This run uses the ASAP7 PDK with modified .lib files. The gates' delay, capacitance and power values were changed, so the results differ from those of the original ASAP7. The other PDK files (.lef, .gds, wire RC) are unchanged.

<file path="src/rtl/inst_loader.sv">
// inst_loader: fills instruction memory from a counted big-endian byte stream and releases the core via lock
module inst_loader #(
    parameter int INST_DEPTH = 64,
    parameter int ADDR_W     = 6
) (
    input  logic              clk,
    input  logic              rst,
    input  logic              byte_valid,
    input  logic [7:0]        byte_data,
    output logic              byte_ready,
    input  logic              reload,
    output logic              imem_we,
    output logic [ADDR_W-1:0] imem_addr,
    output logic [31:0]       imem_wdata,
    output logic              lock,
    output logic              overflow
);
    typedef enum logic [2:0] {CNT_HI, CNT_LO, DATA, WRITE, DONE} state_t;
    localparam logic [15:0] DEPTH = 16'(INST_DEPTH);
    state_t      r_state;
    logic [15:0] r_count;
    logic [15:0] r_widx;
    logic [1:0]  r_bidx;
    logic [23:0] r_asm;
    logic        w_xfer;
    logic [15:0] w_widx_nxt;
    logic        w_in_range;
    always_comb begin
        byte_ready = !rst && (r_state == CNT_HI || r_state == CNT_LO || r_state == DATA);
        w_xfer     = byte_valid && byte_ready;
        w_widx_nxt = r_widx + 16'd1;
        w_in_range = r_widx < DEPTH;
    end
    always_ff @(posedge clk or posedge rst) begin
        if (rst) begin
            r_state    <= CNT_HI;
            r_count    <= '0;
            r_widx     <= '0;
            r_bidx     <= '0;
            r_asm      <= '0;
            imem_we    <= 1'b0;
            imem_addr  <= '0;
            imem_wdata <= '0;
            lock       <= 1'b0;
            overflow   <= 1'b0;
        end else begin
            case (r_state)
                CNT_HI: if (w_xfer) begin
                    r_count[15:8] <= byte_data;
                    r_state       <= CNT_LO;
                end
                CNT_LO: if (w_xfer) begin
                    r_count[7:0] <= byte_data;
                    r_widx       <= '0;
                    r_bidx       <= '0;
                    // an empty image releases the core immediately
                    r_state      <= ({r_count[15:8], byte_data} == 16'd0) ? DONE : DATA;
                    lock         <= ({r_count[15:8], byte_data} == 16'd0);
                end
                DATA: if (w_xfer) begin
                    r_asm  <= {r_asm[15:0], byte_data};
                    r_bidx <= r_bidx + 2'd1;
                    if (r_bidx == 2'd3) begin
                        imem_wdata <= {r_asm, byte_data};
                        imem_addr  <= r_widx[ADDR_W-1:0];
                        imem_we    <= w_in_range;
                        overflow   <= overflow | !w_in_range;
                        r_state    <= WRITE;
                    end
                end
                WRITE: begin
                    imem_we <= 1'b0;
                    r_widx  <= w_widx_nxt;
                    r_state <= (w_widx_nxt == r_count) ? DONE : DATA;
                    lock    <= (w_widx_nxt == r_count);
                end
                DONE: if (reload) begin
                    lock     <= 1'b0;
                    overflow <= 1'b0;
                    r_state  <= CNT_HI;
                end
                default: r_state <= CNT_HI;
            endcase
        end
    end
endmodule

</file>
<file path="config.mk">
export PLATFORM = asap7
export DESIGN_NAME = inst_loader
export DESIGN_NICKNAME = d
export VERILOG_FILES = /design/src/rtl/inst_loader.sv
export SDC_FILE = /design/constraint.sdc
export NUM_CORES = 1
export LEC_CHECK = 0
export ABC_AREA = 1
export BUFFER_PORTS_ARGS = -buffer_cell BUFx4_ASAP7_75t_R
export CAP_MARGIN = 0
export CORE_ASPECT_RATIO = 1.2
export CORE_MARGIN = 1.5
export CORE_UTILIZATION = 65
export CORNER = TC
export CTS_CLUSTER_DIAMETER = 5
export CTS_CLUSTER_SIZE = 14
export DETAILED_ROUTE_END_ITERATION = 6
export PLACE_DENSITY_LB_ADDON = 0.2
export SYNTH_ARGS = -nofsm -noshare
export SYNTH_HDL_FRONTEND = slang
export SYNTH_SLANG_ARGS = --single-unit
export TC_NLDM_LIB_FILES = /design/modified/asap7sc7p5t_AO_RVT_TT_nldm_211120.lib /design/modified/asap7sc7p5t_INVBUF_RVT_TT_nldm_220122.lib /design/modified/asap7sc7p5t_OA_RVT_TT_nldm_211120.lib /design/modified/asap7sc7p5t_SIMPLE_RVT_TT_nldm_211120.lib /design/modified/asap7sc7p5t_SEQ_RVT_TT_nldm_220123.lib
</file>
<file path="constraint.sdc">
# times in ps, capacitances in fF
create_clock -name clk -period 2540 [get_ports clk]
set_input_delay 0 -clock clk [delete_from_list [all_inputs] [get_ports clk]]
set_output_delay 0 -clock clk [all_outputs]
set_load 1 [all_outputs]
</file>
<file path="asap7_excerpts/config.mk">
# Some lines of asap7/config.mk
# A value set with ?= is a default, which the design's own settings replace.
export DONT_USE_CELLS          = *x1p*_ASAP7* *xp*_ASAP7*
export DONT_USE_CELLS          += SDF* ICG*
export IO_PLACER_H             ?= M4
export IO_PLACER_V             ?= M5
export PLACE_DENSITY ?= 0.60
export MIN_ROUTING_LAYER       ?= M2
export MIN_CLK_ROUTING_LAYER   ?= M4
export MAX_ROUTING_LAYER       ?= M7
</file>
<file path="asap7_excerpts/tech.lef">
# Some lines of asap7/lef/asap7_tech_1x_201209.lef
LAYER M2
  TYPE ROUTING ;
  DIRECTION HORIZONTAL ;
  WIDTH 0.018 ;
  PITCH 0.045 0.036 ;
END M2
LAYER M3
  TYPE ROUTING ;
  DIRECTION VERTICAL ;
  PITCH 0.036 ;
  WIDTH 0.018 ;
END M3
LAYER M4
  TYPE ROUTING ;
  DIRECTION HORIZONTAL ;
  PITCH 0.048 ;
  WIDTH 0.024 ;
END M4
LAYER M5
  TYPE ROUTING ;
  DIRECTION VERTICAL ;
  PITCH 0.048 ;
  WIDTH 0.024 ;
END M5
LAYER M6
  TYPE ROUTING ;
  DIRECTION HORIZONTAL ;
  PITCH 0.064 ;
  WIDTH 0.032 ;
END M6
LAYER M7
  TYPE ROUTING ;
  DIRECTION VERTICAL ;
  PITCH 0.064 ;
  WIDTH 0.032 ;
  TYPE ROUTING ;
  DIRECTION VERTICAL ;
END M7
# Some lines of asap7/lef/asap7sc7p5t_28_R_1x_220121a.lef
SITE asap7sc7p5t
  CLASS CORE ;
  SIZE 0.054 BY 0.270 ;
END asap7sc7p5t
</file>
<file path="asap7_excerpts/setRC.tcl">
# Some lines of asap7/setRC.tcl
# kohm/um and fF/um, for estimates until the routed wires are extracted.
set_layer_rc -layer M2 -resistance 4.62311E-02 -capacitance 1.84542E-01
set_layer_rc -layer M3 -resistance 3.63251E-02 -capacitance 1.53955E-01
set_layer_rc -layer M4 -resistance 2.03083E-02 -capacitance 1.89434E-01
set_layer_rc -layer M5 -resistance 1.93005E-02 -capacitance 1.71593E-01
set_layer_rc -layer M6 -resistance 1.18619E-02 -capacitance 1.76146E-01
set_layer_rc -layer M7 -resistance 1.25311E-02 -capacitance 1.47030E-01
set_wire_rc -signal -resistance 3.23151E-02 -capacitance 1.73323E-01
set_wire_rc -clock -resistance 5.13971E-02 -capacitance 1.44549E-01
</file>
<file path="asap7_excerpts/modified/cells.lib">
/* Modified .lib (not the original ASAP7 values) */
/* An excerpt, not the whole library; the values are the modified ones that the flow read. Cells:
   for some kinds of gate, the type with the most total area after synthesis (run 1). Some cells of
   the worst setup path after layout (run 1) are included. Some of that path's arcs have their delay
   table, with only the index points near the path's slews and loads. Further tables are examples,
   with their first few index points only. All files have the units and conditions of the first.
   Other cells, attributes and tables are omitted. */
/* /design/modified/asap7sc7p5t_AO_RVT_TT_nldm_211120.lib (modified) */
library (asap7sc7p5t_AO_RVT_TT_nldm_211120) {
  delay_model : table_lookup;
  capacitive_load_unit (1,ff);
  leakage_power_unit : "1pW";
  time_unit : "1ps";
  voltage_unit : "1V";
  input_threshold_pct_fall : 50;
  input_threshold_pct_rise : 50;
  nom_voltage : 0.7;
  output_threshold_pct_fall : 50;
  output_threshold_pct_rise : 50;
  slew_lower_threshold_pct_fall : 10;
  slew_lower_threshold_pct_rise : 10;
  slew_upper_threshold_pct_fall : 90;
  slew_upper_threshold_pct_rise : 90;
  lu_table_template (delay_template_7x7_x1) {
    variable_1 : input_net_transition;
    variable_2 : total_output_net_capacitance;
  }
  power_lut_template (power_template_7x7_x1) {
    variable_1 : input_transition_time;
    variable_2 : total_output_net_capacitance;
  }
  cell (AO21x1_ASAP7_75t_R) {
    area : 0.08748;
    leakage_power () {
      value : 87.3598;
    }
    pin (Y) {
      direction : output;
      function : "(A1 * A2) + (B)";
      internal_power () {
        related_pin : "B";
        when : "(!A1 * !A2)";
        rise_power (power_template_7x7_x1) {
          index_1 ("5, 10, 20");
          index_2 ("0.72, 1.44");
          values ( \
            "0.128361, 0.13351", \
            "0.123078, 0.127936", \
            "0.117902, 0.121996" \
          );
        }
      }
    }
    pin (A1) {
      direction : input;
      capacitance : 0.683911;
      rise_capacitance : 0.683911;
      fall_capacitance : 0.673399;
    }
    pin (A2) {
      direction : input;
      capacitance : 0.701125;
      rise_capacitance : 0.701125;
      fall_capacitance : 0.70062;
    }
    pin (B) {
      direction : input;
      capacitance : 0.702007;
      rise_capacitance : 0.694347;
      fall_capacitance : 0.702007;
    }
  }
  cell (AO21x2_ASAP7_75t_R) {
    area : 0.10206;
    pin (Y) {
      direction : output;
      function : "(A1 * A2) + (B)";
      timing () {
        related_pin : "A2";
        timing_sense : positive_unate;
        timing_type : combinational;
        cell_fall (delay_template_7x7_x1) {
          index_1 ("20, 40, 80");
          index_2 ("1.44, 2.88, 5.76");
          values ( \
            "47.3244, 53.1703, 62.8335", \
            "57.3774, 63.2026, 72.8321", \
            "71.9906, 78.2287, 88.2824" \
          );
        }
      }
    }
    pin (A1) {
      direction : input;
      capacitance : 0.684297;
      rise_capacitance : 0.684297;
      fall_capacitance : 0.674982;
    }
    pin (A2) {
      direction : input;
      capacitance : 0.703314;
      rise_capacitance : 0.703314;
      fall_capacitance : 0.70282;
    }
    pin (B) {
      direction : input;
      capacitance : 0.704109;
      rise_capacitance : 0.695203;
      fall_capacitance : 0.704109;
    }
  }
}
/* /design/modified/asap7sc7p5t_INVBUF_RVT_TT_nldm_220122.lib (modified) */
library (asap7sc7p5t_INVBUF_RVT_TT_nldm_211120) {
  lu_table_template (delay_template_7x7_x1) {
    variable_1 : input_net_transition;
    variable_2 : total_output_net_capacitance;
  }
  cell (BUFx2_ASAP7_75t_R) {
    area : 0.0729;
    leakage_power () {
      value : 80.4913;
    }
    pin (Y) {
      direction : output;
      function : "A";
    }
    pin (A) {
      direction : input;
      capacitance : 0.45948;
      rise_capacitance : 0.45948;
      fall_capacitance : 0.459438;
    }
  }
  cell (BUFx3_ASAP7_75t_R) {
    area : 0.08748;
    pin (Y) {
      direction : output;
      function : "A";
      timing () {
        related_pin : "A";
        timing_sense : positive_unate;
        timing_type : combinational;
        cell_rise (delay_template_7x7_x1) {
          index_1 ("40, 80, 160, 320");
          index_2 ("11.52, 23.04, 46.08");
          values ( \
            "65.9739, 91.1491, 140.999", \
            "77.8388, 103.061, 153.026", \
            "93.9502, 119.085, 169.227", \
            "115.2, 140.163, 190.01" \
          );
        }
      }
    }
    pin (A) {
      direction : input;
      capacitance : 0.541447;
      rise_capacitance : 0.541447;
      fall_capacitance : 0.541427;
    }
  }
  cell (INVx1_ASAP7_75t_R) {
    area : 0.04374;
    leakage_power () {
      value : 25.0678;
    }
    pin (Y) {
      direction : output;
      function : "!A";
    }
    pin (A) {
      direction : input;
      capacitance : 0.669522;
      rise_capacitance : 0.669522;
      fall_capacitance : 0.669219;
    }
  }
  cell (INVx3_ASAP7_75t_R) {
    area : 0.0729;
    pin (Y) {
      direction : output;
      function : "!A";
      timing () {
        related_pin : "A";
        timing_sense : negative_unate;
        timing_type : combinational;
        cell_fall (delay_template_7x7_x1) {
          index_1 ("40, 80, 160");
          index_2 ("11.52, 23.04, 46.08");
          values ( \
            "39.9849, 58.2085, 93.6428", \
            "53.9956, 77.5843, 113.492", \
            "72.7564, 105.374, 153.045" \
          );
        }
      }
    }
    pin (A) {
      direction : input;
      capacitance : 1.90821;
      rise_capacitance : 1.907;
      fall_capacitance : 1.90821;
    }
  }
}
/* /design/modified/asap7sc7p5t_OA_RVT_TT_nldm_211120.lib (modified) */
library (asap7sc7p5t_OA_RVT_TT_nldm_211120) {
  lu_table_template (delay_template_7x7_x1) {
    variable_1 : input_net_transition;
    variable_2 : total_output_net_capacitance;
  }
  cell (OAI21x1_ASAP7_75t_R) {
    area : 0.11664;
    leakage_power () {
      value : 54.6332;
    }
    pin (Y) {
      direction : output;
      function : "(!A1 * !A2) + (!B)";
      timing () {
        related_pin : "A1";
        timing_sense : negative_unate;
        timing_type : combinational;
        cell_rise (delay_template_7x7_x1) {
          index_1 ("5, 10");
          index_2 ("0.72, 1.44, 2.88");
          values ( \
            "13.1211, 16.7404, 23.9232", \
            "15.0477, 18.7033, 25.9315" \
          );
        }
      }
    }
    pin (A1) {
      direction : input;
      capacitance : 1.32376;
      rise_capacitance : 1.32376;
      fall_capacitance : 1.30549;
    }
    pin (A2) {
      direction : input;
      capacitance : 1.13347;
      rise_capacitance : 1.13347;
      fall_capacitance : 1.13338;
    }
    pin (B) {
      direction : input;
      capacitance : 1.48832;
      rise_capacitance : 1.48577;
      fall_capacitance : 1.48832;
    }
  }
}
/* /design/modified/asap7sc7p5t_SIMPLE_RVT_TT_nldm_211120.lib (modified) */
library (asap7sc7p5t_SIMPLE_RVT_TT_nldm_211120) {
  lu_table_template (delay_template_7x7_x1) {
    variable_1 : input_net_transition;
    variable_2 : total_output_net_capacitance;
  }
  power_lut_template (power_template_7x7_x1) {
    variable_1 : input_transition_time;
    variable_2 : total_output_net_capacitance;
  }
  cell (AND2x2_ASAP7_75t_R) {
    area : 0.08748;
    leakage_power () {
      value : 110.842;
    }
    pin (Y) {
      direction : output;
      function : "(A * B)";
    }
    pin (A) {
      direction : input;
      capacitance : 0.497826;
      rise_capacitance : 0.497826;
      fall_capacitance : 0.484206;
    }
    pin (B) {
      direction : input;
      capacitance : 0.542112;
      rise_capacitance : 0.541806;
      fall_capacitance : 0.542112;
    }
  }
  cell (AND3x1_ASAP7_75t_R) {
    area : 0.08748;
    pin (Y) {
      direction : output;
      function : "(A * B * C)";
      timing () {
        related_pin : "A";
        timing_sense : positive_unate;
        timing_type : combinational;
        cell_rise (delay_template_7x7_x1) {
          index_1 ("10, 20, 40, 80, 160");
          index_2 ("5.76, 11.52, 23.04");
          values ( \
            "43.9061, 66.074, 110.139", \
            "46.6169, 68.8189, 112.899", \
            "51.5517, 73.7173, 117.81", \
            "58.231, 80.6895, 124.818", \
            "67.4074, 89.8523, 134.435" \
          );
        }
      }
    }
    pin (A) {
      direction : input;
      capacitance : 0.607448;
      rise_capacitance : 0.606775;
      fall_capacitance : 0.607448;
    }
    pin (B) {
      direction : input;
      capacitance : 0.569605;
      rise_capacitance : 0.569605;
      fall_capacitance : 0.557334;
    }
    pin (C) {
      direction : input;
      capacitance : 0.568859;
      rise_capacitance : 0.568859;
      fall_capacitance : 0.555455;
    }
  }
  cell (NAND2x1_ASAP7_75t_R) {
    area : 0.08748;
    leakage_power () {
      value : 72.076;
    }
    pin (Y) {
      direction : output;
      function : "(!A) + (!B)";
      timing () {
        related_pin : "A";
        timing_sense : negative_unate;
        timing_type : combinational;
        cell_rise (delay_template_7x7_x1) {
          index_1 ("5, 10, 20");
          index_2 ("0.72, 1.44");
          values ( \
            "16.8109, 21.6129", \
            "19.5899, 24.5495", \
            "25.5161, 30.3823" \
          );
        }
      }
    }
    pin (A) {
      direction : input;
      capacitance : 1.0991;
      rise_capacitance : 1.0991;
      fall_capacitance : 1.05891;
    }
    pin (B) {
      direction : input;
      capacitance : 1.09927;
      rise_capacitance : 1.09762;
      fall_capacitance : 1.09927;
    }
  }
  cell (NOR2x1_ASAP7_75t_R) {
    area : 0.08748;
    leakage_power () {
      value : 38.5695;
    }
    pin (Y) {
      direction : output;
      function : "(!A * !B)";
      internal_power () {
        related_pin : "B";
        rise_power (power_template_7x7_x1) {
          index_1 ("5, 10, 20");
          index_2 ("0.72, 1.44");
          values ( \
            "0.419669, 0.427894", \
            "0.406364, 0.41902", \
            "0.397228, 0.403972" \
          );
        }
      }
    }
    pin (A) {
      direction : input;
      capacitance : 1.21165;
      rise_capacitance : 1.16613;
      fall_capacitance : 1.21165;
    }
    pin (B) {
      direction : input;
      capacitance : 1.23079;
      rise_capacitance : 1.23079;
      fall_capacitance : 1.2278;
    }
  }
  cell (NOR2x2_ASAP7_75t_R) {
    area : 0.1458;
    pin (Y) {
      direction : output;
      function : "(!A * !B)";
      timing () {
        related_pin : "B";
        timing_sense : negative_unate;
        timing_type : combinational;
        cell_rise (delay_template_7x7_x1) {
          index_1 ("20, 40");
          index_2 ("1.44, 2.88");
          values ( \
            "12.801, 16.4903", \
            "16.2974, 21.1106" \
          );
        }
      }
    }
    pin (A) {
      direction : input;
      capacitance : 2.33626;
      rise_capacitance : 2.25379;
      fall_capacitance : 2.33626;
    }
    pin (B) {
      direction : input;
      capacitance : 2.4815;
      rise_capacitance : 2.4815;
      fall_capacitance : 2.47266;
    }
  }
  cell (OR4x1_ASAP7_75t_R) {
    area : 0.10206;
    leakage_power () {
      value : 35.5308;
    }
    pin (Y) {
      direction : output;
      function : "(A) + (B) + (C) + (D)";
      timing () {
        related_pin : "A";
        timing_sense : positive_unate;
        timing_type : combinational;
        cell_rise (delay_template_7x7_x1) {
          index_1 ("5, 10");
          index_2 ("0.72, 1.44");
          values ( \
            "17.2755, 21.1996", \
            "19.445, 23.3505" \
          );
        }
      }
    }
    pin (A) {
      direction : input;
      capacitance : 0.506749;
      rise_capacitance : 0.506749;
      fall_capacitance : 0.503623;
    }
    pin (B) {
      direction : input;
      capacitance : 0.469077;
      rise_capacitance : 0.459913;
      fall_capacitance : 0.469077;
    }
    pin (C) {
      direction : input;
      capacitance : 0.46561;
      rise_capacitance : 0.456475;
      fall_capacitance : 0.46561;
    }
    pin (D) {
      direction : input;
      capacitance : 0.482147;
      rise_capacitance : 0.471573;
      fall_capacitance : 0.482147;
    }
  }
  cell (TIEHIx1_ASAP7_75t_R) {
    area : 0.04374;
    leakage_power () {
      value : 0.324428;
    }
    pin (H) {
      direction : output;
      function : "1";
    }
  }
  cell (XOR2x2_ASAP7_75t_R) {
    area : 0.16038;
    leakage_power () {
      value : 119.647;
    }
    pin (Y) {
      direction : output;
      function : "(A * !B) + (!A * B)";
      timing () {
        related_pin : "A";
        timing_sense : positive_unate;
        timing_type : combinational;
        when : "!B";
        cell_rise (delay_template_7x7_x1) {
          index_1 ("5, 10, 20");
          index_2 ("1.44, 2.88");
          values ( \
            "35.1639, 41.1276", \
            "37.0054, 42.9649", \
            "40.4198, 46.3516" \
          );
        }
      }
    }
    pin (A) {
      direction : input;
      capacitance : 0.90242;
      rise_capacitance : 0.822364;
      fall_capacitance : 0.90242;
    }
    pin (B) {
      direction : input;
      capacitance : 0.95259;
      rise_capacitance : 0.95259;
      fall_capacitance : 0.94505;
    }
  }
}
/* /design/modified/asap7sc7p5t_SEQ_RVT_TT_nldm_220123.lib (modified) */
library (asap7sc7p5t_SEQ_RVT_TT_nldm_220123) {
  lu_table_template (delay_template_7x7) {
    variable_1 : input_net_transition;
    variable_2 : total_output_net_capacitance;
  }
  power_lut_template (passive_power_template_7x1) {
    variable_1 : input_transition_time;
  }
  cell (DFFASRHQNx1_ASAP7_75t_R) {
    area : 0.37908;
    leakage_power () {
      value : 124.079;
    }
    pin (QN) {
      direction : output;
      function : "IQN";
      timing () {
        related_pin : "CLK";
        timing_sense : non_unate;
        timing_type : rising_edge;
        cell_rise (delay_template_7x7) {
          index_1 ("40, 80, 160");
          index_2 ("1.44, 2.88, 5.76");
          values ( \
            "79.2152, 89.2882, 105.935", \
            "88.5401, 98.6132, 115.259", \
            "101.207, 111.28, 127.929" \
          );
        }
      }
    }
    pin (CLK) {
      direction : input;
      capacitance : 0.569366;
      rise_capacitance : 0.569366;
      fall_capacitance : 0.567148;
      internal_power () {
        when : "(!D * !RESETN * !SETN * !QN)";
        rise_power (passive_power_template_7x1) {
          index_1 ("5, 10, 20");
          values ( \
            "0.317747, 0.314289, 0.308481" \
          );
        }
      }
    }
    pin (D) {
      direction : input;
      capacitance : 0.690865;
      rise_capacitance : 0.690865;
      fall_capacitance : 0.687269;
    }
    pin (RESETN) {
      direction : input;
      capacitance : 0.909942;
      rise_capacitance : 0.909942;
      fall_capacitance : 0.906909;
    }
    pin (SETN) {
      direction : input;
      capacitance : 1.32772;
      rise_capacitance : 1.32501;
      fall_capacitance : 1.32772;
    }
    ff (IQN,IQNN) {
      clear : "!SETN";
      clocked_on : "CLK";
      next_state : "!D";
      preset : "!RESETN";
    }
  }
}
</file>
(results with the modified .lib)
After elaboration in Yosys (flattened, before gate mapping)
Index checks and enable logic that the tools add are counted.
Word-level totals
  register bits: 102
  bits in latches: 0
  bits in writable memories: 0
  bits in read-only memories: 0
  input port bits: 12
  output and inout bits: 42
  logic and storage cells: 71
  memories kept: 0
Cells by class
  add/subtract/negate cells: 2
  multipliers: 0
  divide/modulo/power cells: 0
  $lt $le $gt $ge: 1
  eq/ne operators: 11
  shift-type cells: 0
  multiplexer cells: 22
  bitwise logic cells: 1
  reduce and logical (&&, ||, !) cells: 23
Operators by type and width (number)
  $pmux W16 S2: 1
  $mux W3: 7
  $add A16 B1 Y16 const B: 1
  $eq A16 B16 Y1: 1
  $logic_not A16 Y1: 1
  $lt A16 B7 Y1 const B: 1
  $mux W16: 1
  $pmux W3 S5: 1
  $reduce_and A3 Y1: 4
  $ne A2 B2 Y1 const B: 4
  $reduce_and A2 Y1: 4
  $reduce_bool A2 Y1: 4
  $eq A3 B2 Y1 const B: 2
  $mux W1: 6
  $reduce_and A5 Y1: 1
  $mux W2: 2
  $pmux W1 S2: 2
  $pmux W2 S2: 1
  $reduce_and A4 Y1: 1
  $eq A3 B1 Y1 const B: 1
  $eq A3 B3 Y1 const B: 1
  $logic_not A3 Y1: 1
  $pmux W1 S3: 1
  $reduce_bool A3 Y1: 1
  7 further kinds: 10

Logic depth before layout (Yosys ltp)
Gate-level depths: netlist (run 1).
  depth after elaboration: 7
  gate-level depth with buffers: 14
  gate-level depth less buffers: 13

Worst setup path before layout (run 1)
Ideal clock, no wire load.
  kind: in2reg
  start: in rst
  end: reg r_count[10]
  library setup time: 33.6 ps
  data arrival time: 829.1 ps
  data required time: 2506.4 ps
  slack: 1677.3 ps
  stages: 4
  path buffers: 1
  cells stage by stage: INVx1 AND5x1 BUFx2 AO21x1
On the way
  word-level cells in the longest chain between the ends: 4
Ends and longest elaborated chain
  from (decl): RTL line 7  | input logic rst,
  $logic_not A1 Y1 (no source line)
  $logic_and A1 B1 Y1: RTL line 29  | byte_ready = !rst && (r_state == CNT_HI || r_state == CNT_LO || r_state == DATA);
  $logic_and A1 B1 Y1: RTL line 30  | w_xfer = byte_valid && byte_ready;
  $reduce_and A2 Y1 (no source line)
  to (signal assigned): RTL line 49  | r_count[15:8] <= byte_data;
  to (decl): RTL line 21  | logic [15:0] r_count;
Every way passes these cells.
A chain may end at the register's enable or synchronous reset.

Worst setup path after layout (run 1)
  start: reg r_state[1]
  end: reg imem_wdata[5]
On the way
  word-level cells in the longest chain between the ends: 6
  elaborated cells on any way between the ends: 8
  classes of those cells: 2 x eq/ne; 6 x reduce/logical
Ends and longest elaborated chain
  from (decl): RTL line 20  | state_t r_state;
  from (signal assigned): RTL line 57  | r_state <= ({r_count[15:8], byte_data} == 16'd0) ? DONE : DATA;
  from (signal assigned): RTL line 74  | r_state <= (w_widx_nxt == r_count) ? DONE : DATA;
  $eq A3 B1 Y1 / $logic_not A3 Y1 (equally long branches): RTL line 29
  $logic_or A1 B1 Y1 (2 in a row): RTL line 29
  $logic_and A1 B1 Y1: RTL line 29
  $logic_and A1 B1 Y1: RTL line 30
  $reduce_and A3 Y1 (no source line) *
  to (signal assigned): RTL line 64  | imem_wdata <= {r_asm, byte_data};
  to (decl): RTL line 14  | output logic [31:0] imem_wdata,
Mark *: on every way between the ends. The rest lies on a longest branch, timed or not.

Cells and area after synthesis (run 1), for the excerpt's cell types
Instances and area
  DFFASRHQNx1: number 102, area 38.666 sq um
  NOR2x1: number 150, area 13.122 sq um
  AO21x1: number 69, area 6.036 sq um
  INVx1: number 104, area 4.549 sq um
  AND2x2: number 27, area 2.362 sq um
  AND3x1: number 23, area 2.012 sq um
  NOR2x2: number 10, area 1.458 sq um
  BUFx2: number 19, area 1.385 sq um
  OAI21x1: number 8, area 0.933 sq um
  OR4x1: number 8, area 0.816 sq um
  NAND2x1: number 6, area 0.525 sq um
  BUFx3: number 4, area 0.350 sq um
  XOR2x2: number 2, area 0.321 sq um
  AO21x2: number 1, area 0.102 sq um
  INVx3: number 1, area 0.073 sq um
  TIEHIx1: number 1, area 0.044 sq um
  other types (15): number 60, area 7.611 sq um
  total: number 595, area 80.365 sq um

Slew, load and delay along the final worst setup path (run 1)
Extracted parasitics: loads include the wires, and delays are computed at the effective capacitance, not at the whole load.
Start of the path
  kind: reg2reg
  launch clock arrival: 117.0 ps
Arc by arc
  DFFASRHQNx1: timing arc CLK -> QN, edge in and out rise -> rise, wire delay to the input 0.0 ps, input slew 55.8 ps, output load 4.25 fF, arc delay 100.6 ps
  INVx3: timing arc A -> Y, edge in and out rise -> fall, wire delay to the input 0.5 ps, input slew 62.1 ps, output load 15.39 fF, arc delay 53.3 ps
  AO21x2: timing arc A2 -> Y, edge in and out fall -> fall, wire delay to the input 1.6 ps, input slew 71.7 ps, output load 3.44 fF, arc delay 77.0 ps
  NOR2x2: timing arc B -> Y, edge in and out fall -> rise, wire delay to the input 0.2 ps, input slew 33.4 ps, output load 2.68 fF, arc delay 18.9 ps
  AND2x4: timing arc B -> Y, edge in and out rise -> rise, wire delay to the input 0.3 ps, input slew 23.1 ps, output load 3.82 fF, arc delay 24.4 ps
  AND3x1: timing arc A -> Y, edge in and out rise -> rise, wire delay to the input 0.2 ps, input slew 13.6 ps, output load 12.65 fF, arc delay 70.0 ps
  AND3x1: timing arc A -> Y, edge in and out rise -> rise, wire delay to the input 1.3 ps, input slew 118.1 ps, output load 11.60 fF, arc delay 84.5 ps
  BUFx3: timing arc A -> Y, edge in and out rise -> rise, wire delay to the input 1.7 ps, input slew 108.7 ps, output load 41.74 fF, arc delay 144.2 ps
  BUFx3: timing arc A -> Y, edge in and out rise -> rise, wire delay to the input 12.7 ps, input slew 225.9 ps, output load 45.12 fF, arc delay 165.8 ps
  AO21x1: timing arc A2 -> Y, edge in and out rise -> rise, wire delay to the input 23.1 ps, input slew 253.4 ps, output load 0.97 fF, arc delay 75.6 ps
At the end point
  data arrival time: 972.9 ps
  data required time: 2635.2 ps
  slack: 1662.3 ps

(results with the modified .lib)
==> impl_metrics.env, run 1 <==
export IMPL_fill_cells=579
export IMPL_async_flop_share=1.00
export IMPL_cp_depth=9
export IMPL_end_kind="register"
export IMPL_grt_pass1_wl_um=2480
export IMPL_ys_seq_area_frac=0.481
export IMPL_grt_pass1_vias=5034
export IMPL_htreeDepth=3
export IMPL_place_gp_congestion=0.554
export IMPL_drt_iter0_drc=165
export IMPL_syn_area_per_cell_sq_um=0.135
export IMPL_min_path_type="input port to register"
export IMPL_die_area_sq_um=200
export IMPL_cp_cell_sequence="INVx3 -> AO21x2 -> NOR2x2 -> AND2x4 -> AND3x1 -> AND3x1 -> BUFx3 -> BUFx3 -> AO21x1"
export IMPL_final_period_utilization=0.346
export IMPL_die_x_um=13.2
export IMPL_diodes=0
export IMPL_cts_tree="done"
export IMPL_layout_drive_gt1_share=0.196
export IMPL_crit_type="register to register"
export IMPL_viasPerCell=6.39
export IMPL_firstDrtPassIters=4
export IMPL_rsz0062_at_grt="false"
export IMPL_crit_buf_inv=3
export IMPL_r2r_slack_ps=1662
export IMPL_max_slew_margin=0.158
export IMPL_cp_startpoint="r_state[1]$_DFFE_PP0P_"
export IMPL_finalMaxSlewViolations=0
export IMPL_p_per_area_mw_per_mm2=2720
export IMPL_finalCriticalPeriod_ps=878
export IMPL_tightest_slew_ps=270
export IMPL_drc=0
export IMPL_synth_area_sq_um=80.4
export IMPL_clock_skew_ps=10.1
export IMPL_maxCapViolations=0
export IMPL_die_y_um=15.2
export IMPL_setup_viol=0
export IMPL_multi_input_area_sq_um=34.4
export IMPL_clkTransAtPathRegs_ps=56
export IMPL_fmax_ghz=1.14
export IMPL_core_area_sq_um=120
export IMPL_slowest_delay_ps=166
export IMPL_grt_overflow_total=0
export IMPL_hold_viol_final=0
export IMPL_slowest_stage="BUFx3"
export IMPL_startpoint_type="register"
export IMPL_status="finished, final reports clean"
export IMPL_cts_resized_gates=0
export IMPL_clock_path_buffers=2
export IMPL_worstPathArrival_ps=973
export IMPL_rows=44
export IMPL_dp_hpwl_um=1080
export IMPL_numCtsBuffers=9
export IMPL_critPathCapture="imem_wdata[5]$_DFFE_PP0P_"
export IMPL_seq_area_sq_um=38.7
export IMPL_ys_ff_latch=102
export IMPL_crit_path_max_fanout=36
export IMPL_dp_cells=814
export IMPL_synth_cells=595
export IMPL_reg2reg_depth=9
export IMPL_timing_rr_end="imem_wdata[5]$_DFFE_PP0P_"
export IMPL_yosys_warnings=1
export IMPL_wl_per_cell_um=1.73
export IMPL_clkLatencyLatePin_ps=119
export IMPL_r2r_start="r_state[1]$_DFFE_PP0P_"
export IMPL_grt_total_usage=0.0928
export IMPL_ios=54
export IMPL_root_buffer="BUFx4"
export IMPL_antenna_left=0
export IMPL_hp_start="reload"
export IMPL_final_cell_mix="150 x NOR2x1, 103 x INVx1, 102 x DFFASRHQNx1, 102 x TIEHIx1, 69 x AO21x1"
export IMPL_layout_commonest_cell="NOR2x1"
export IMPL_final_setup_tns_ps=0
export IMPL_final_cells=853
export IMPL_clkSinkCount=102
export IMPL_area_delta_synth_final_pct=17.2
export IMPL_path_delay_family="buffers and inverters"
export IMPL_synth_cell_types=31
export IMPL_grt_max_degree=64
export IMPL_num_vias=5452
export IMPL_synthFlopType="DFFASRHQNx1"
export IMPL_initial_core_util=0.670
export IMPL_ir_drop_mv=0.984
export IMPL_leakage_nw=33.7
export IMPL_nets=772
export IMPL_port_buffers=53
export IMPL_cp_required_ps=2635
export IMPL_wirelength_um=1470
[cell families after synthesis]
kind of cell	synth area share
simple gates	0.285
buf+inv	0.0900
compound gates	0.139
flops	0.481
xor+xnor	0.00399
other cells	0.000544
[registers in the layout (all words and copies together), names as in the netlist]
name,flops
r_bidx,2
imem_we,1
lock,1
r_state,3
overflow,1
r_widx,16
imem_addr,6
imem_wdata,32
r_count,16
r_asm,24
[per-stage QoR]
step                      hold WS, ps  total power, mW   util  setup WS [ps]  area (sq um)
after floorplan                  8.16            0.204      -           1677          84.8
final                            6.84            0.256  0.785           1662          94.2
after detailed placement         60.5            0.226  0.756           1691          90.7
after CTS                        4.22            0.257  0.785           1680          94.2
after global routing             3.38            0.265  0.785           1643          94.2
after global placement           58.8            0.223  0.756           1710          90.7
[routing by layer]
layer | up-vias | part of all wire | GRT usage | routed length, um
M6 | 0 | 0 | 0 | 0
M5 | 0 | 0.029 | 0.0234 | 42
M4 | 53 | 0.10 | 0.0202 | 154
M3 | 423 | 0.53 | 0.203 | 786
M2 | 2887 | 0.33 | 0.201 | 489
M1 | 2089 | - | - | -
M7 | - | 0 | 0 | 0
[tightest hold or removal path: stages]
cell	delay, ps
BUFx2	24
BUFx4	42
OA21x2	33
AND3x1	16
INVx1	17
AOI21x1	20
[final cells by class]
class                   instances  area share
flip-flops and latches        102       0.410
multi-input cells             358       0.365
repair buffers                 80      0.0789
inverters                     107      0.0508
tie cells                     102      0.0474
well taps                      88      0.0272
clock inverters                 7      0.0102
clock buffers                   9     0.00975
[power breakdown]
group | switching (mW) | total [mW] | internal [mW]
sequential | 0.0182 | 0.102 | 0.0840
clock | 0.0201 | 0.0318 | 0.0117
combinational | 0.0514 | 0.122 | 0.0710
[how the worst min path moves through the flow]
| stage | cells past startpoint | end | slack [ps] |
|---|---|---|---|
| floorplan | 1 | byte_ready | 8 |
| global placement | 3 | overflow$_DFFE_PP0P_ | 59 |
| detailed placement | 3 | overflow$_DFFE_PP0P_ | 60 |
| CTS | 4 | r_count[14]$_DFFE_PP0P_ | 4 |
| global route | 4 | r_count[2]$_DFFE_PP0P_ | 3 |
| finish | 6 | overflow$_DFFE_PP0P_ | 7 |
[cells in the mapped netlist, types with 2 or more instances]
cell,n,share of area
NOR2x1,150,0.16
INVx1,104,0.057
DFFASRHQNx1,102,0.48
AO21x1,69,0.075
AND2x2,27,0.029
AND3x1,23,0.025
BUFx2,19,0.017
AO32x1,13,0.019
NOR3x1,11,0.022
AOI21x1,10,0.015
NOR2x2,10,0.018
OAI21x1,8,0.012
OR4x1,8,0.010
NAND2x1,6,0.0065
OA21x2,6,0.0076
AND4x1,5,0.0063
BUFx3,4,0.0044
AO22x1,2,0.0033
AOI22x1,2,0.0036
BUFx12f,2,0.0065
BUFx4f,2,0.0029
INVx2,2,0.0015
XOR2x2,2,0.0040
[repair_timing]
item | CTS | global route
hold buffers | 23 | 0
hold endpoints to repair | 100 | 0
setup buffers | 0 | 0
(Power assumes the default switching activity.)
==> run 2, diff against run 1 <==
- ABC_AREA: 1 -> 0
- CORE_UTILIZATION: 65 -> 54
- clock period: 2540 -> 750 ps (I/O delays scaled with it)
(results with the modified .lib)
==> impl_metrics.env, run 2 <==
export IMPL_final_setup_tns_ps=0
export IMPL_viasPerCell=6.50
export IMPL_die_x_um=14.0
export IMPL_largest_reg_flops=32
export IMPL_synth_area_sq_um=77.7
export IMPL_place_ws_ps=159
export IMPL_setup_viol=0
export IMPL_m4_length_um=101
export IMPL_core_area_sq_um=141
export IMPL_num_vias=5087
export IMPL_sw_frac_of_total=0.300
export IMPL_seqPwrFrac=0.422
export IMPL_crit_path_max_fanout=23
export IMPL_grt_total_usage=0.0792
export IMPL_area_delta_synth_final_pct=17.7
export IMPL_cts_tree="done"
export IMPL_leakage_nw=33.4
export IMPL_root_buffer="BUFx4"
export IMPL_grt_overflow_total=0
export IMPL_setup_ws_ps=140
export IMPL_synthFlopType="DFFASRHQNx1"
export IMPL_drt_iter0_drc=135
export IMPL_post_route_util=0.647
export IMPL_numCtsBuffers=9
export IMPL_synth_top_area_cell="DFFASRHQNx1"
export IMPL_cp_required_ps=845
export IMPL_nets=694
export IMPL_finalCriticalPeriod_ps=610
export IMPL_initial_core_util=0.550
export IMPL_crit_type="register to register"
export IMPL_dp_hpwl_um=1020
export IMPL_yosysTopAreaCellShare=0.498
export IMPL_min_path_type="input port to register"
export IMPL_clkLatencyLatePin_ps=117
export IMPL_grt_pass1_wl_um=2350
export IMPL_wl_m2_um=526
export IMPL_final_area_sq_um=91.5
export IMPL_syn_area_per_cell_sq_um=0.148
export IMPL_max_slew_margin=0.132
export IMPL_rows=48
export IMPL_postCtsSetupBuffers=0
export IMPL_finalMaxSlewViolations=0
export IMPL_top_regs="imem_wdata (32), r_asm (24)"
export IMPL_clock_path_buffers=2
export IMPL_drc=0
export IMPL_final_period_utilization=0.813
export IMPL_wirelength_um=1450
export IMPL_ios=54
export IMPL_firstDrtPassIters=4
export IMPL_yosys_cell_count_top_type="DFFASRHQNx1"
export IMPL_diodes=0
export IMPL_grt_pass1_vias=4814
export IMPL_clkPwrFrac=0.120
export IMPL_synth_cell_types=34
export IMPL_startpoint_type="register"
export IMPL_async_flop_share=1.00
export IMPL_synth_cells=524
export IMPL_p_int_uw=614
export IMPL_cts_hold_buffers_added=27
export IMPL_wl_per_cell_um=1.85
export IMPL_cts_resized_gates=0
export IMPL_p_comb_frac=0.458
export IMPL_maxCapViolations=0
export IMPL_clock_skew_ps=9.43
export IMPL_end_kind="register"
export IMPL_p_per_area_mw_per_mm2=9590
export IMPL_antenna_left=0
export IMPL_wl_m3_um=788
export IMPL_ys_top_cells_by_area="DFFASRHQNx1 50%, OA21x2 9.9%, NAND2x1 7.2%, INVx1 3.5%, AOI21x1 3.2%"
export IMPL_grt_max_degree=75
export IMPL_power_total_uw=877
export IMPL_top_register="imem_wdata"
export IMPL_yosys_warnings=1
export IMPL_htreeDepth=3
export IMPL_tightest_slew_ps=278
export IMPL_final_cell_mix="102 x DFFASRHQNx1, 102 x TIEHIx1, 75 x OA21x2, 64 x NAND2x1"
export IMPL_ys_seq_area_frac=0.498
export IMPL_layout_drive_gt1_share=0.351
export IMPL_worstPathArrival_ps=705
export IMPL_port_buffers=53
export IMPL_clkTransAtPathRegs_ps=55
export IMPL_clkSinkCount=102
export IMPL_die_area_sq_um=225
export IMPL_ir_drop_mv=4.12
export IMPL_synthTopCellsByCount="102 x DFFASRHQNx1, 75 x OA21x2, 64 x NAND2x1, 63 x INVx1, 33 x BUFx2"
export IMPL_die_y_um=16.1
export IMPL_status="finished, final reports clean"
export IMPL_fmax_ghz=1.64
export IMPL_placed_cell_area_sq_um=87.5
export IMPL_rsz0062_at_grt="false"
export IMPL_ys_ff_latch=102
export IMPL_place_gp_congestion=0.521
export IMPL_power_switching_uw=263
export IMPL_hold_viol_final=0
run 2: cell types whose count changed after synthesis, moves of 14 or more:
cell     previous run  this run
AND3x1             23         6
AO21x1             69        15
BUFx2              19        33
INVx1             104        63
NAND2x1             6        64
NOR2x1            150         8
OA21x2              6        75
OR3x1               0        19
run 2: worst max-delay path, cell delays in order (launching register included):
cell	delay [ps]
DFFASRHQNx1	123
OAI21x1	55
OR3x1	64
NOR2x1	74
AND3x1	97
BUFx6f	94
NAND2x1	36
OA21x2	36
run 2: worst paths after layout:
kind / from / endpoint / slack, ps / cells past startpoint
max: r_state[0]$_DFFE_PP0P_ / imem_addr[0]$_DFFE_PP0P_ / 140 / 7
min: byte_data[1] / r_count[9]$_DFFE_PP0P_ / 5 / 4
max reg2reg: r_state[0]$_DFFE_PP0P_ / imem_addr[0]$_DFFE_PP0P_ / 140 / 7
min reg2reg: r_asm[22]$_DFFE_PP0P_ / r_asm[22]$_DFFE_PP0P_ / 82 / 1
max in group asynchronous: rst / imem_addr[4]$_DFFE_PP0P_ / 631 / 5
min in group asynchronous: rst / r_count[11]$_DFFE_PP0P_ / 26 / 5
run 2: power groups by stage:
| stage | registers (mW) | clock network (mW) | logic, mW |
|---|---|---|---|
| after floorplan | 0.359 | 0 | 0.334 |
| after global placement | 0.377 | 0 | 0.393 |
| after detailed placement | 0.378 | 0 | 0.397 |
| after CTS | 0.371 | 0.105 | 0.404 |
| after global routing | 0.375 | 0.110 | 0.419 |
| final | 0.370 | 0.105 | 0.402 |
run 2: metrics by stage:
stage          instances  hold slack, ps
6_report             783            5.01
5_1_grt              783          0.0556
3_5_place_dp         738            59.2
3_3_place_gp         738            59.1
2_1_floorplan        625            8.38
4_1_cts              781           0.550
run 2: metal layers:
layer	GRT usage	part of all wire
M2	0.174	0.36
M3	0.174	0.55
M4	0.0154	0.070
M5	0.0190	0.019
M6	0	0
M7	0	0
run 2: logic make-up (layout without fill, tap and decap cells):
logic type	Yosys count	count (layout)	synth area share
xor+xnor	21	21	0.0433
compound gates	138	138	0.190
simple gates	157	157	0.187
flops	102	102	0.498
buf+inv	105	167	0.0814
other cells	1	102	0.000563
run 2: area by class of cell:
type	instances	area (sq um)
fillers	744	49.9
inverters	63	2.80
flip-flops and latches	102	38.7
tie cells	102	4.46
clock buffers	11	1.15
clock inverters	5	0.700
repair buffers	88	8.22
multi-input cells	316	32.7
well taps	96	2.80
==> run 3, diff against run 2 <==
- clock period: 750 -> 540 ps (I/O delays scaled with it)
(results with the modified .lib)
==> impl_metrics.env, run 3 (synthesized netlist as in run 2, its figures left out) <==
export IMPL_status="finished, final reports clean"
export IMPL_grt_max_degree=63
export IMPL_worstPathArrival_ps=607
export IMPL_p_per_area_mw_per_mm2=13400
export IMPL_timing_rr_end="r_state[2]$_DFFE_PP0P_"
export IMPL_die_y_um=16.1
export IMPL_worstHoldPathCells=5
export IMPL_grt_total_usage=0.0789
export IMPL_grt_use_m2=0.174
export IMPL_tightest_slew_ps=236
export IMPL_clock_path_buffers=2
export IMPL_cts_tree="done"
export IMPL_min_path_type="input port to register"
export IMPL_finalCriticalPeriod_ps=514
export IMPL_max_slew_margin=0.264
export IMPL_final_cell_mix="102 x DFFASRHQNx1, 102 x TIEHIx1, 75 x OA21x2, 64 x NAND2x1"
export IMPL_root_buffer="BUFx4"
export IMPL_diodes=0
export IMPL_htreeDepth=3
export IMPL_grt_busiest_layer="M2"
export IMPL_top_regs="imem_wdata (32), r_asm (24)"
export IMPL_grt_pass1_wl_um=2330
export IMPL_cts_resized_gates=0
export IMPL_grt_pass1_vias=4780
export IMPL_cp_required_ps=633
export IMPL_end_kind="register"
export IMPL_final_setup_tns_ps=0
export IMPL_initial_core_util=0.550
export IMPL_ir_drop_mv=5.69
export IMPL_clkLatencyLatePin_ps=117
export IMPL_nets=715
export IMPL_clkSinkCount=102
export IMPL_hp_start="rst"
export IMPL_maxCapViolations=0
export IMPL_place_gp_congestion=0.543
export IMPL_core_area_sq_um=141
export IMPL_setup_viol=0
export IMPL_rsz0062_at_grt="false"
export IMPL_dp_hpwl_um=1040
export IMPL_hold_viol_final=0
export IMPL_viasPerCell=6.39
export IMPL_hold_end="r_state[0]$_DFFE_PP0P_"
export IMPL_use_m4=0.0191
export IMPL_top_register="imem_wdata"
export IMPL_startpoint_type="register"
export IMPL_die_area_sq_um=225
export IMPL_drt_iter0_drc=132
export IMPL_area_delta_synth_final_pct=20.4
export IMPL_firstDrtPassIters=3
export IMPL_ios=54
export IMPL_num_vias=5140
export IMPL_power_total_mw=1.25
export IMPL_fmax_ghz=1.95
export IMPL_port_buffers=53
export IMPL_clock_skew_ps=10.1
export IMPL_grt_overflow_total=0
export IMPL_reg2reg_depth=6
export IMPL_final_period_utilization=0.952
export IMPL_numCtsBuffers=9
export IMPL_leakage_nw=35.0
export IMPL_use_m3=0.169
export IMPL_rows=48
export IMPL_die_x_um=14.0
export IMPL_antenna_left=0
export IMPL_wl_per_cell_um=1.80
export IMPL_clkTransAtPathRegs_ps=57
export IMPL_wirelength_um=1450
export IMPL_crit_type="register to register"
export IMPL_drc=0
export IMPL_layout_drive_gt1_share=0.370
export IMPL_crit_path_max_fanout=14
export IMPL_r2r_slack_ps=26
export IMPL_finalMaxSlewViolations=0
export IMPL_r2r_start="r_widx[4]$_DFFE_PP0P_"
export IMPL_largest_reg_flops=32
## run 3: final cells by class
| type | count | area, sq um |
|---|---|---|
| fillers | 748 | 47.8 |
| repair buffers | 109 | 9.94 |
| clock inverters | 5 | 0.962 |
| flip-flops and latches | 102 | 38.7 |
| inverters | 63 | 2.80 |
| clock buffers | 11 | 1.24 |
| well taps | 96 | 2.80 |
| tie cells | 102 | 4.46 |
| multi-input cells | 316 | 32.7 |
## run 3: power breakdown
group / switching [mW] / internal, mW
combinational: 0.206 / 0.388
clock: 0.0901 / 0.0647
sequential: 0.0758 / 0.424
## run 3: metal layers
metal  up-vias  wire length [um]
M1        1956                 -
M2        2897               525
M3         241               779
M4          46               106
M5           0                34
M6           0                 0
M7           -                 0
## run 3: critical path, cell delays in order (launching register included)
cell and delay [ps]:
DFFASRHQNx1 84, OR5x2 110, OR3x1 80, XNOR2x2 59
OR5x1 54, OR4x2 69, NAND3x2 31
## run 3: stage by stage
stage          instances  utilization  setup WS [ps]  cell area (sq um)  hold slack [ps]
2_1_floorplan        625            -           25.3               82.1             8.38
3_3_place_gp         751        0.627           50.2               88.6             63.4
3_5_place_dp         751        0.627           43.6               88.6             63.4
4_1_cts              802        0.661           28.6               93.4            0.899
5_1_grt              804        0.662           16.9               93.5             7.09
6_report             804        0.662           26.1               93.5             12.5
## run 3: worst max-delay path by stage
stage	start	to	slack (ps)	cells after the start
2_1_floorplan	r_widx[1]$_DFFE_PP0P_	r_state[2]$_DFFE_PP0P_	25	8
3_3_place_gp	r_widx[1]$_DFFE_PP0P_	r_state[2]$_DFFE_PP0P_	50	6
3_5_place_dp	r_widx[1]$_DFFE_PP0P_	r_state[2]$_DFFE_PP0P_	44	6
4_1_cts	r_widx[1]$_DFFE_PP0P_	r_state[2]$_DFFE_PP0P_	29	6
5_1_grt	r_widx[4]$_DFFE_PP0P_	r_state[2]$_DFFE_PP0P_	17	6
6_report	r_widx[4]$_DFFE_PP0P_	r_state[2]$_DFFE_PP0P_	26	6
## run 3: timing repair
item | CTS | global route
setup buffers | 0 | 0
hold buffers | 35 | 2
hold endpoints to repair | 96 | 2
endpoints found under the setup margin | 0 | 0
